### src/rtl/riscv_pkg.sv
// Shared RISC-V pipeline definitions: writeback result select encoding and
// load funct3 codes, plus small extension helpers used by the load path.
package riscv_pkg;

   typedef enum logic [1:0] {
      WB_SEL_ALU  = 2'b00,
      WB_SEL_LOAD = 2'b01,
      WB_SEL_PC4  = 2'b10,
      WB_SEL_RSVD = 2'b11
   } wb_sel_e;

   localparam logic [2:0] F3_LB  = 3'b000;
   localparam logic [2:0] F3_LH  = 3'b001;
   localparam logic [2:0] F3_LW  = 3'b010;
   localparam logic [2:0] F3_LBU = 3'b100;
   localparam logic [2:0] F3_LHU = 3'b101;

   function automatic logic [31:0] ext_byte(input logic [7:0] b, input logic is_signed);
      return {{24{is_signed & b[7]}}, b};
   endfunction

   function automatic logic [31:0] ext_half(input logic [15:0] h, input logic is_signed);
      return {{16{is_signed & h[15]}}, h};
   endfunction

endpackage

### src/rtl/load_extend.sv
// Combinational load aligner/extender: picks a byte or halfword out of an
// aligned memory word and sign- or zero-extends it according to funct3.
module load_extend
   import riscv_pkg::*;
(
   input  logic [31:0] word,
   input  logic [1:0]  offset,
   input  logic [2:0]  funct3,
   output logic [31:0] value
);

   logic [7:0]  byte_lane [4];
   logic [15:0] half_lane [2];
   logic [7:0]  byte_sel;
   logic [15:0] half_sel;

   genvar gi;
   generate
      for (gi = 0; gi < 4; gi++) begin : g_byte_lane
         assign byte_lane[gi] = word[8*gi +: 8];
      end
      for (gi = 0; gi < 2; gi++) begin : g_half_lane
         assign half_lane[gi] = word[16*gi +: 16];
      end
   endgenerate

   // Halfword accesses use only offset[1]; a misaligned bit 0 is ignored.
   assign byte_sel = byte_lane[offset];
   assign half_sel = half_lane[offset[1]];

   always_comb begin
      value = word;
      case (funct3)
         F3_LB:   value = ext_byte(byte_sel, 1'b1);
         F3_LBU:  value = ext_byte(byte_sel, 1'b0);
         F3_LH:   value = ext_half(half_sel, 1'b1);
         F3_LHU:  value = ext_half(half_sel, 1'b0);
         F3_LW:   value = word;
         default: value = word;
      endcase
   end

endmodule

### src/rtl/wb_stage.sv
// Writeback pipeline stage: selects and extends the result, registers it for
// the register-file write port, and optionally counts retired instructions
// (retire counter present only when WB_RETIRE_COUNT_EN is defined).
module wb_stage
   import riscv_pkg::*;
#(
   parameter int CNT_W = 64
)
(
   input  logic             clk,
   input  logic             rst_n,
   input  logic             mem_valid,
   input  logic             mem_stall,
   input  logic             flush,
   input  logic             RegWrite_in,
   input  logic [4:0]       rd_in,
   input  logic [1:0]       wb_sel,
   input  logic [31:0]      alu_result,
   input  logic [31:0]      load_data,
   input  logic [2:0]       funct3,
   input  logic [31:0]      pc_plus4,
   output logic             RegWrite,
   output logic [4:0]       rd,
   output logic [31:0]      WriteData,
   output logic             wb_valid,
   output logic [CNT_W-1:0] retire_count
);

   logic [31:0] load_value;
   logic [31:0] result_next;
   logic        capture_next;

   logic        wb_valid_reg;
   logic        regwrite_reg;
   logic [4:0]  rd_reg;
   logic [31:0] data_reg;

   load_extend u_load_extend (
      .word   (load_data),
      .offset (alu_result[1:0]),
      .funct3 (funct3),
      .value  (load_value)
   );

   always_comb begin
      result_next = alu_result;
      case (wb_sel_e'(wb_sel))
         WB_SEL_ALU:  result_next = alu_result;
         WB_SEL_LOAD: result_next = load_value;
         WB_SEL_PC4:  result_next = pc_plus4;
         WB_SEL_RSVD: result_next = 32'h0;
      endcase
   end

   // Flush and stall both turn the incoming slot into a bubble; payload holds.
   assign capture_next = mem_valid & ~flush & ~mem_stall;

   always_ff @(posedge clk or negedge rst_n) begin
      if (!rst_n) begin
         wb_valid_reg <= 1'b0;
         regwrite_reg <= 1'b0;
         rd_reg       <= 5'd0;
         data_reg     <= 32'h0;
      end else begin
         wb_valid_reg <= capture_next;
         if (capture_next) begin
            regwrite_reg <= RegWrite_in;
            rd_reg       <= rd_in;
            data_reg     <= result_next;
         end
      end
   end

   assign wb_valid  = wb_valid_reg;
   assign rd        = rd_reg;
   assign WriteData = data_reg;
   // x0 is hardwired zero, so a write to it is suppressed here.
   assign RegWrite  = wb_valid_reg & regwrite_reg & (rd_reg != 5'd0);

`ifdef WB_RETIRE_COUNT_EN
   logic [CNT_W-1:0] retire_count_reg;

   always_ff @(posedge clk or negedge rst_n) begin
      if (!rst_n) begin
         retire_count_reg <= '0;
      end else if (wb_valid_reg) begin
         retire_count_reg <= retire_count_reg + CNT_W'(1);
      end
   end

   assign retire_count = retire_count_reg;
`else
   assign retire_count = '0;
`endif

endmodule
### config.mk
export PLATFORM = ihp-sg13g2
export DESIGN_NAME = wb_stage
export DESIGN_NICKNAME = d
export VERILOG_FILES = /design/src/rtl/riscv_pkg.sv /design/src/rtl/load_extend.sv /design/src/rtl/wb_stage.sv
export SDC_FILE = /design/constraint.sdc
export NUM_CORES = 1
export LEC_CHECK = 0
export ABC_AREA = 1
export BUFFER_PORTS_ARGS = -buffer_cell sg13g2_buf_2
export CAP_MARGIN = 20
export CORE_MARGIN = 20
export CORE_UTILIZATION = 41
export CTS_CLUSTER_SIZE = 5
export DETAILED_ROUTE_END_ITERATION = 8
export GPL_TIMING_DRIVEN = 0
export PLACE_DENSITY = 0.9
export SLEW_MARGIN = 30
export SYNTH_ARGS = -nofsm -noshare
export SYNTH_HDL_FRONTEND = slang
export SYNTH_SLANG_ARGS = --single-unit
### constraint.sdc
create_clock -name clk -period 1 [get_ports clk]
set_clock_uncertainty 0.05 [all_clocks]
set_input_delay 0.2 -clock clk [delete_from_list [all_inputs] [get_ports clk]]
set_output_delay 0.2 -clock clk [all_outputs]
set_load 0.05 [all_outputs]
-- Word-level counts from Yosys, hierarchy flattened
Index checks and enable logic that the tools add are counted.
- register bits after elaboration: 39
- bits of input ports: 112
- output and inout bits: 103
- $lt $le $gt $ge: 2
- equality and inequality tests: 6
- multiplexer cells: 8
- bitwise gates (word level): 8
- reductions and logical operators: 3
- operators by type and width (cell ; count):
    $pmux W32 S4 ; 2
    $mux W16 ; 3
    $bmux W8 S2 ; 1
    $mux W8 ; 2
    $eq A3 B3 Y1 const B ; 2
    $reduce_bool A5 Y1 ; 1
    $and A1 B1 Y1 ; 4
    $eq A2 B2 Y1 const B ; 2
    $eq A3 B1 Y1 const B ; 1
    $ge A3 B3 Y1 const B ; 1
    $logic_not A3 Y1 ; 1
    $not A2 Y3 ; 1
    $eq A2 B1 Y1 const B ; 1
    $ge A2 B2 Y1 const B ; 1
    $logic_not A2 Y1 ; 1
    $not A1 Y1 ; 2
    $not A1 Y2 ; 1

-- Longest topological paths before layout
Gate-level depths: netlist of run 1.
- word-level depth: 6
- depth in mapped cells: 10

-- Cells and area by module
Synthesis of run 1 repeated with hierarchy kept, for this count alone.
- cell total of the unflattened synthesis: 545
- area total of the unflattened synthesis: 6506.4 µm²
- by module, submodules not included (module ; times used ; cells each ; area each (µm²) ; sequential area each (µm²)):
    wb_stage ; 1 ; 413 ; 5258.1 ; 1910.6
    load_extend ; 1 ; 132 ; 1248.3 ; 0.0

-- Worst setup path after synthesis of run 1
No wires, ideal clock.
- kind: in2reg
- from: input funct3[0]
- to: register data_reg[21], in the netlist WriteData[21]
- setup time: 122 ps
- data arrival time: 884 ps
- setup slack: -56 ps
- cell stages on the path: 8
- cells stage by stage: nor3_2 -> nand2_2 -> nand2_2 -> nand2_2 -> buf_8 -> nand3_1 -> nand2_1 -> a21oi_2
- longest elaborated chain between the ends: 3
- ends and longest elaborated chain (item ; line ; RTL):
    start: declaration ; wb_stage.sv:20 ; input logic [2:0] funct3,
    $eq A3 B3 Y1 (tied with other cells) ; load_extend.sv:33 ; case (funct3)
    $pmux W32 S4 (*) ; load_extend.sv:33 ;
    $pmux W32 S4 (*) ; wb_stage.sv:47 ; case (wb_sel_e'(wb_sel))
    end signal: assignment ; wb_stage.sv:69 ; data_reg <= result_next;
    end: declaration ; wb_stage.sv:36 ; logic [31:0] data_reg;
Every way passes the cells marked *; elsewhere a longest branch is shown, timed or not.
A chain may end at the register's enable or synchronous reset.

-- Final worst setup path of run 1
- from: input alu_result[0]
- to: register data_reg[13], in the netlist WriteData[13]
- longest elaborated chain between the ends: 6
- ends and longest elaborated chain (item ; line ; RTL):
    start: declaration ; wb_stage.sv:18 ; input logic [31:0] alu_result,
    $not A2 Y3 (implied by the code) ; load_extend.sv:28 ; assign byte_sel = byte_lane[offset];
    $bmux W8 S2 ; load_extend.sv:28 ;
    $mux W8 (implied by the code) (2 in series) ; load_extend.sv:28 ;
    $pmux W32 S4 ; load_extend.sv:33 ;
    $pmux W32 S4 ; wb_stage.sv:47 ;
Every way passes these cells. The select of a mux whose other input is x is not followed.

==> out/metrics.cfg, run 1 <==
[cells_and_area]
multi_input_area_um2=2410
fin_nets=793
syn_to_final_growth_pct=53.1
diodes=0
fin_util_pct=64.8
drive_gt1_share_pct=35.0
ff_latch_area_um2=1920
largest_reg_flops=32
nFillCells=608

[logic_synthesis]
syn-mean-instance-area_um2=13.1
synth.distinct_cells=24
synth_ff_type=dfrbpq_1
yosys_warnings=1
syn_inst=400
ys_top_cells_by_count=nand2_1, buf_1, dfrbpq_1
synthTopCellsByArea=dfrbpq_1, nand2_1, buf_1
yosysTopAreaCell=dfrbpq_1
yosysSeqAreaShare_pct=36.5
synth_area_um2=5230
netlist.area_leader.share_pct=36.5
ys_ff_latch=39
synth_most_common_cell=nand2_1

[die]
dieWidth_um=153
num_io_pins=215
core_area_um2=12400
rows=29
well_tap_count=0
dieHeight_um=153
start_util_pct=42.3
dieArea_um2=23400

[clocking]
cts_tree=built
hold_buffers=0
cts_buffer_depth=2
clock_latency_ns=0.23
cts_buffers=9
h-tree-depth=3
cts_root_buffer=buf_4
clock_sinks=39
path_clk_slew_ns=0.04

[sta]
tightest_slew_ns=0.258
rsz0062_at_grt=true
drv_fanout=0
drv_slew=0
hold_viol=0
period_share_pct=100
setup_violations=1
slew_headroom_pct=89.7
fmax_mhz=996
setup_ws_ns=-0.00443
finalCriticalPeriod_ns=1.00

[drt]
dr_wl_metal4_um=1540
route.detailed.wl_per_inst_um=27.4
via_per_inst=5.38
routed_wl_um=18600
drtIter0Drc=218
route.metal3.wl_um=8570
vias=3659
postRouteAntennaNets=0
drc=0
wl_metal2_um=8500
firstDrtPassIters=4

[hold_path]
min_to=rd[4]
min_path_cells=2
hold_start=rd_in[4]
hold_class=primary input to flop

[power_and_ir_drop]
vdd_drop_max_v=0.0127
leakagePower_nw=338
power.density_nw_per_um2=621

[grt]
grt_pass1_vias=3728
antenna_found_initial=0
grt.total_usage_pct=10.2
overflow=0
grt_pass1_wl_um=26300
grt_max_degree=11

[placed_design]
hpwl_um=15400
place.gp.congestion=0.625
portBuffers=150
pre_cts_slack_ns=-0.515

[setup_path]
path_cells=buf_8, inv_4, nor3_2, nand2_2, nand2_2, nand2_2, buf_8, buf_16, nand2_1, nand2_2, a22oi_1
critPathLaunchType=primary input
r2r-start=rd[0]
crit_top_cell=nand2_2
reg2reg_depth=2
reg2reg_setup_slack_ns=0.46
worstPathArrival_ns=1.05
worst_r2r_endpoint=rd[0]
crit_path_end_kind=flop
cp.required_ns=1.05
max_stage_delay_ns=0.15
path_class=primary input to flop
cp_slowest_cell=nor3_2
crit_fanout=8

[flow_run]
cap_violations=0

[status]
outcome=complete, but fails checks
violations=negative setup slack

## report_power, final
group | internal [mW] | switching, mW
clock network | 0.333 | 0.360
logic | 0.585 | 1.18
registers | 2.42 | 0.0954
total | 3.34 | 1.64
## logic make-up (layout without fill, tap and decap cells)
| family | after synthesis | count (layout) | synth area share (%) |
|---|---|---|---|
| multiplexers | 6 | 6 | 2.08 |
| AO/OA/AOI/OAI | 94 | 94 | 21.3 |
| buffers and inverters | 119 | 336 | 19.1 |
| other | 1 | 64 | 0.139 |
| AND/OR/NAND/NOR | 141 | 141 | 20.9 |
| flip-flops | 39 | 39 | 36.5 |
## through the flow
stage | std cells | TNS (ns) | hold WS (ns) | total power [mW] | cell area, um2
2_1_floorplan | 463 | -0.748 | 0.247 | 3.62 | 5700
3_3_place_gp | 613 | -9.33 | 0.235 | 4.09 | 7060
3_5_place_dp | 643 | -18.88 | 0.238 | 4.16 | 7280
4_1_cts | 665 | 0 | 0.101 | 4.90 | 7720
5_1_grt | 680 | -0.129 | 0.0886 | 5.16 | 8010
6_report | 680 | -0.00443 | 0.116 | 4.97 | 8010
## layout by cell type (no fill, tap or decap)
cell type	count
buf_1	111
buf_2	154
o21ai_1	20
a221oi_1	32
inv_2	4
nor2b_2	2
nor2_2	4
nor2_1	25
mux2_1	6
nor3_2	3
nand2_1	70
nand2b_1	1
tielo	64
dfrbpq_2	3
a22oi_1	23
a21oi_1	8
dfrbpq_1	36
buf_4	21
inv_4	1
inv_1	26
nand2_2	16
nand3_1	20
buf_8	15
buf_16	4
a21oi_2	11
## routing by layer
layer	share of wire, %	global-route usage, %	vias to the layer above
Metal5	0.027	0	-
Metal4	8.3	1.11	2
Metal3	46	17.1	222
Metal2	46	23.5	1602
Metal1	-	-	1833
## worst max-delay path by stage
stage | start | end | slack (ns) | cells after the start
6_report | alu_result[0] | WriteData[13] | -0.004 | 11
2_1_floorplan | funct3[1] | WriteData[21] | -0.04 | 8
3_3_place_gp | alu_result[0] | WriteData[9] | -0.29 | 10
5_1_grt | rd[1] | RegWrite | -0.04 | 3
4_1_cts | alu_result[0] | WriteData[14] | 0.00008 | 12
3_5_place_dp | alu_result[0] | WriteData[13] | -0.52 | 12
## area by class of cell
class | instances | share of cell area, %
inverter | 30 | 2.20
clock inverter | 1 | 0.0679
sequential | 39 | 23.9
timing repair buffer | 207 | 25.5
buffer | 89 | 10.8
clock buffer | 9 | 1.63
tie | 64 | 5.80
multi-input combinational | 241 | 30.1
## critical path: cells and delay by family
kind                   cells  cell delay, ns
AOI/OAI and AO/OA          1            0.09
buffers and inverters      4            0.26
and+or+nand+nor            6            0.48
## what timing repair did
| item | in CTS | in global routing |
|---|---|---|
| setup buffers | 12 | 14 |
| setup endpoints to repair | 37 | 29 |
| pin swaps | 8 | 11 |
| gates resized for setup | 45 | 31 |
| endpoints found under the hold margin | 0 | 0 |
Power figures use the tool's default switching activity.
==> inputs of run 2 (changes only) <==
==> constraint.sdc (replaced) <==
create_clock -name clk -period 1 [get_ports clk]
set_clock_uncertainty 0.05 [all_clocks]
set_input_delay 0.1 -clock clk [delete_from_list [all_inputs] [get_ports clk]]
set_output_delay 0.1 -clock clk [all_outputs]
set_load 0.05 [all_outputs]
==> run 2 against run 1 <==
  * The run still ends with negative setup slack unresolved
  * First-iteration DRC count down 2.8%
  * Utilization down 2.6 points
  * Maximum frequency down 0.34%
  * Sequential power about the same
  * Register-to-register slack better by 0.04 ns
  * Power down 1.3%
  * Combinational power down 3%
  * Non-clock buffer count down 11
  * Cell count down 1.6%
  * Flip-flop and latch count unchanged
  * Clock power down 0.9%
  * Hold slack worse by 0.080 ns
  * Critical path type unchanged
  * Critical endpoint is now WriteData[0]
  * Highest routed layer unchanged
==> out/metrics.cfg, run 2 (same netlist as run 1, synthesis figures left out) <==
[sta]
tightest_slew_ns=0.247
finalCriticalPeriod_ns=1.01
fin_hold_ws_ns=0.0359
fmax_mhz=992
setup_violations=1
drv_fanout=0
drv_slew=0
period_share_pct=101
setup_tns_ns=-0.00786
slew_headroom_pct=90.1
hold_viol=0
setup_ws_ns=-0.00786

[setup_path]
crit_path_end_kind=flop
path_class=primary input to flop
worstPathArrival_ns=1.05
cp.required_ns=1.04
crit_fanout=8
critPathLaunchType=primary input

[die]
rows=29
start_util_pct=42.3
core_area_um2=12400
dieWidth_um=153
well_tap_count=0
num_io_pins=215
dieArea_um2=23400
dieHeight_um=153

[cells_and_area]
ff_latch_area_um2=1910
fin_nets=782
multi_input_area_um2=2350
mostFrequentLayoutCells=buf_2, buf_1, nand2_1
final_common_cell=buf_2
nFillCells=651
drive_gt1_share_pct=31.8
fin_util_pct=62.2
largest_reg_flops=32
diodes=0
fin_area_um2=7690
syn_to_final_growth_pct=46.9

[drt]
drtIter0Drc=212
routed_wl_um=18200
via_per_inst=5.36
firstDrtPassIters=4
top_layer=Metal5
wl_metal2_um=8850
postRouteAntennaNets=0
dr_wl_metal4_um=930
route.detailed.wl_per_inst_um=27.2
route.metal3.wl_um=8400
drc=0
vias=3589

[placed_design]
place_area_um2=7280
place.gp.congestion=0.626
portBuffers=150
hpwl_um=15500

[clocking]
clock_sinks=39
h-tree-depth=3
cts_tree=built
clock_latency_ns=0.22
cts_buffer_depth=2
cts_buffers=9
cts_root_buffer=buf_4
path_clk_slew_ns=0.04

[grt]
overflow=0
grt_max_degree=11
antenna_found_initial=0
grt_pass1_wl_um=26400
grt.total_usage_pct=10.2
grt_pass1_vias=3626

[power_and_ir_drop]
fin_total_pwr_mw=4.91
vdd_drop_max_v=0.0101
power.density_nw_per_um2=638
leakagePower_nw=347

[hold_path]
hold_class=primary input to flop

[status]
outcome=complete, but fails checks
violations=negative setup slack

[flow_run]
cap_violations=0

[run 2: cell types whose count changed in the layout (fill, tap and decap cells not counted), sizes merged]
cell         change
buf             -16
dlygate4sd3      +5
[run 2: critical path, cell delays in order]
cell and delay [ns]:
buf_2 0.08, buf_8 0.08, buf_8 0.08, buf_1 0.09
buf_2 0.14, o21ai_1 0.17, nand2b_1 0.11, nand3_1 0.11
a22oi_1 0.09
[run 2: metal layers]
| metal | GRT usage [%] | vias to the layer above |
|---|---|---|
| Metal1 | - | 1807 |
| Metal2 | 25.0 | 1629 |
| Metal3 | 16.7 | 151 |
| Metal4 | 0.175 | 2 |
| Metal5 | 0 | - |
[run 2: what timing repair did]
item / in CTS / in global routing
hold buffers: 0 / 5
endpoints found under the setup margin: 32 / 33
endpoints found under the hold margin: 0 / 5
pin swaps: 1 / 5
gates resized for setup: 17 / 17
setup buffers: 3 / 6
[run 2: final cells by class]
class	instances	share of cell area (%)
Sequential cell	39	24.8
Timing Repair Buffer	196	23.6
Tie cell	64	6.04
Inverter	30	2.24
Multi-Input combinational cell	241	30.6
Clock inverter	1	0.0708
Buffer	89	10.9
Clock buffer	9	1.70
[run 2: worst paths after layout]
path	from	end	slack [ns]	cells after the start
setup / recovery	alu_result[1]	WriteData[0]	-0.008	9
hold / removal	RegWrite_in	regwrite_reg	0.04	2
setup reg to reg	WriteData[2]	WriteData[2]	0.50	2
hold reg to reg	WriteData[1]	WriteData[1]	0.25	2
max in group asynchronous	rst_n	WriteData[23]	0.14	4
min in group asynchronous	rst_n	WriteData[26]	0.17	2
[run 2: metrics by stage]
stage               std cells  worst slack [ns]
floorplan                 463            0.0437
global placement          613            -0.209
detailed placement        644            -0.403
CTS                       657           0.00319
global route              669          -0.00833
finish                    669          -0.00786
[run 2: power breakdown]
| part | total [mW] | switching [mW] | internal [mW] |
|---|---|---|---|
| Combinational | 1.71 | 1.17 | 0.545 |
| Clock | 0.687 | 0.354 | 0.333 |
| Sequential | 2.51 | 0.0963 | 2.41 |
==> inputs of run 3 (changes only) <==
--- a/config.mk
+++ b/config.mk
@@ -13,8 +13,9 @@
 export CTS_CLUSTER_SIZE = 5
 export DETAILED_ROUTE_END_ITERATION = 8
 export GPL_TIMING_DRIVEN = 0
-export PLACE_DENSITY = 0.9
+export PLACE_DENSITY_LB_ADDON = 0.12
 export SLEW_MARGIN = 30
 export SYNTH_ARGS = -nofsm -noshare
 export SYNTH_HDL_FRONTEND = slang
 export SYNTH_SLANG_ARGS = --single-unit
+export TNS_END_PERCENT = 5
==> run 3 against run 2 <==
  * The flow now finishes without violations
  * Power decreased by 0.73%
  * Global-route usage decreased by 0.32 points
  * Flip-flop and latch count unchanged
  * Clock power about the same
  * Combinational power about the same
  * Clock-buffer cell count unchanged
  * Register-to-register slack about the same
  * First-iteration DRC count decreased by 36%
  * Maximum frequency increased by 3.8%
  * Via count decreased by 7.6%
  * Critical path type unchanged
  * Critical endpoint unchanged
  * Largest cell class unchanged
  * Largest power group unchanged
==> out/metrics.cfg, run 3 (same netlist as run 1, synthesis figures left out) <==
[clocking]
clock_sinks=39
cts_tree=built
path_clk_slew_ns=0.04
cts_buffers=9
h-tree-depth=3
cts_root_buffer=buf_4
cts_buffer_depth=2
clock_latency_ns=0.22

[die]
dieHeight_um=153
dieArea_um2=23400
core_area_um2=12400
start_util_pct=42.3
rows=29
dieWidth_um=153
num_io_pins=215
well_tap_count=0

[setup_path]
max_stage_delay_ns=0.13
cp.required_ns=1.04
path_class=primary input to flop
cp_top_family=buffers and inverters
worstPathArrival_ns=1.01
crit_top_cell=buf_8
crit_path_end_kind=flop
crit_fanout=8
critical_path_buf_inv_count=5
cp_slowest_cell=nand3_1
critPathLaunchType=primary input
path_cells=buf_2, buf_8, buf_8, buf_1, buf_4, o21ai_1, nand2b_1, nand3_1, a22oi_1

[placed_design]
place.gp.congestion=0.622
hpwl_um=15000
portBuffers=150
place_area_um2=7280

[drt]
postRouteAntennaNets=0
route.detailed.wl_per_inst_um=26.1
routed_wl_um=17300
drtIter0Drc=135
vias=3318
drc=0
via_per_inst=5.00
firstDrtPassIters=4

[power_and_ir_drop]
leakagePower_nw=346
power.density_nw_per_um2=636
vdd_drop_max_v=0.0167

[cells_and_area]
diodes=0
drive_gt1_share_pct=32.6
fin_area_um2=7660
mostFrequentLayoutCells=buf_2, buf_1, nand2_1
fin_nets=776
syn_to_final_growth_pct=46.3
final_common_cell=buf_2
largest_reg_flops=32

[sta]
setup_tns_ns=0
drv_slew=0
drv_fanout=0
hold_viol=0
tightest_slew_ns=0.251
slew_headroom_pct=90.0
setup_violations=0
finalCriticalPeriod_ns=0.971
fmax_mhz=1030
period_share_pct=97.1

[grt]
grt.total_usage_pct=9.89
grt_pass1_wl_um=25500
overflow=0
grt_max_degree=11
grt_pass1_vias=3723
antenna_found_initial=0

[status]
outcome=finished clean

[flow_run]
cap_violations=0

[hold_path]
hold_class=primary input to flop

==> run 3: per-stage QoR <==
step                power [mW]  instances  worst slack (ns)  utilization, %  hold WS (ns)
floorplan                 3.61        463            0.0437               -         0.147
global placement          4.10        613            -0.256            57.0         0.235
detailed placement        4.16        645            -0.463            58.9         0.239
CTS                       4.86        658          0.000204            60.9       0.00279
global route              5.09        663           -0.0111            61.9      0.000337
finish                    4.87        663            0.0291            61.9        0.0183
==> run 3: what timing repair did <==
action	CTS	global route
hold buffers	0	1
pin swaps	1	5
setup buffers	3	3
endpoints found under the hold margin	0	1
resized for setup	25	15
setup endpoints to repair	44	33
==> run 3: worst reg2reg max path, delay by kind of cell, from the launching register on <==
family / cells / stage delay [ns]
AO/OA/AOI/OAI: 1 / 0.05
flip-flops: 1 / 0.18
AND/OR/NAND/NOR: 1 / 0.10
==> run 3: cell type report <==
type | count | area (um2)
sequential | 39 | 1910
tie | 64 | 464
timing repair buffer | 190 | 1780
clock inverter | 1 | 5.44
clock buffer | 9 | 131
fill | 673 | 4710
buffer | 89 | 842
inverter | 30 | 174
multi-input combinational | 241 | 2350
==> run 3: final timing paths <==
| check | from | to | slack [ns] | cells after the start |
|---|---|---|---|---|
| worst min-delay path | rd_in[4] | rd[4] | 0.02 | 2 |
| max in group asynchronous | rst_n | rd[2] | 0.09 | 5 |
| min in group asynchronous | rst_n | WriteData[27] | 0.13 | 2 |
| worst min register to register | WriteData[13] | WriteData[13] | 0.25 | 2 |
| worst max register to register | WriteData[29] | WriteData[29] | 0.50 | 2 |
| worst max-delay path | alu_result[1] | WriteData[0] | 0.03 | 9 |
==> run 3: metal layers <==
metal	up-vias	routed length [um]	track usage (%)	share of wire [%]
Metal1	1797	-	-	-
Metal5	-	0	0	0
Metal3	84	8320	17.4	48
Metal2	1437	8340	22.7	48
Metal4	0	624	0	3.6
==> run 3: power breakdown <==
group | switching (mW) | internal, mW | total (mW)
sequential | 0.0878 | 2.41 | 2.50
clock | 0.353 | 0.333 | 0.686
combinational | 1.14 | 0.542 | 1.69
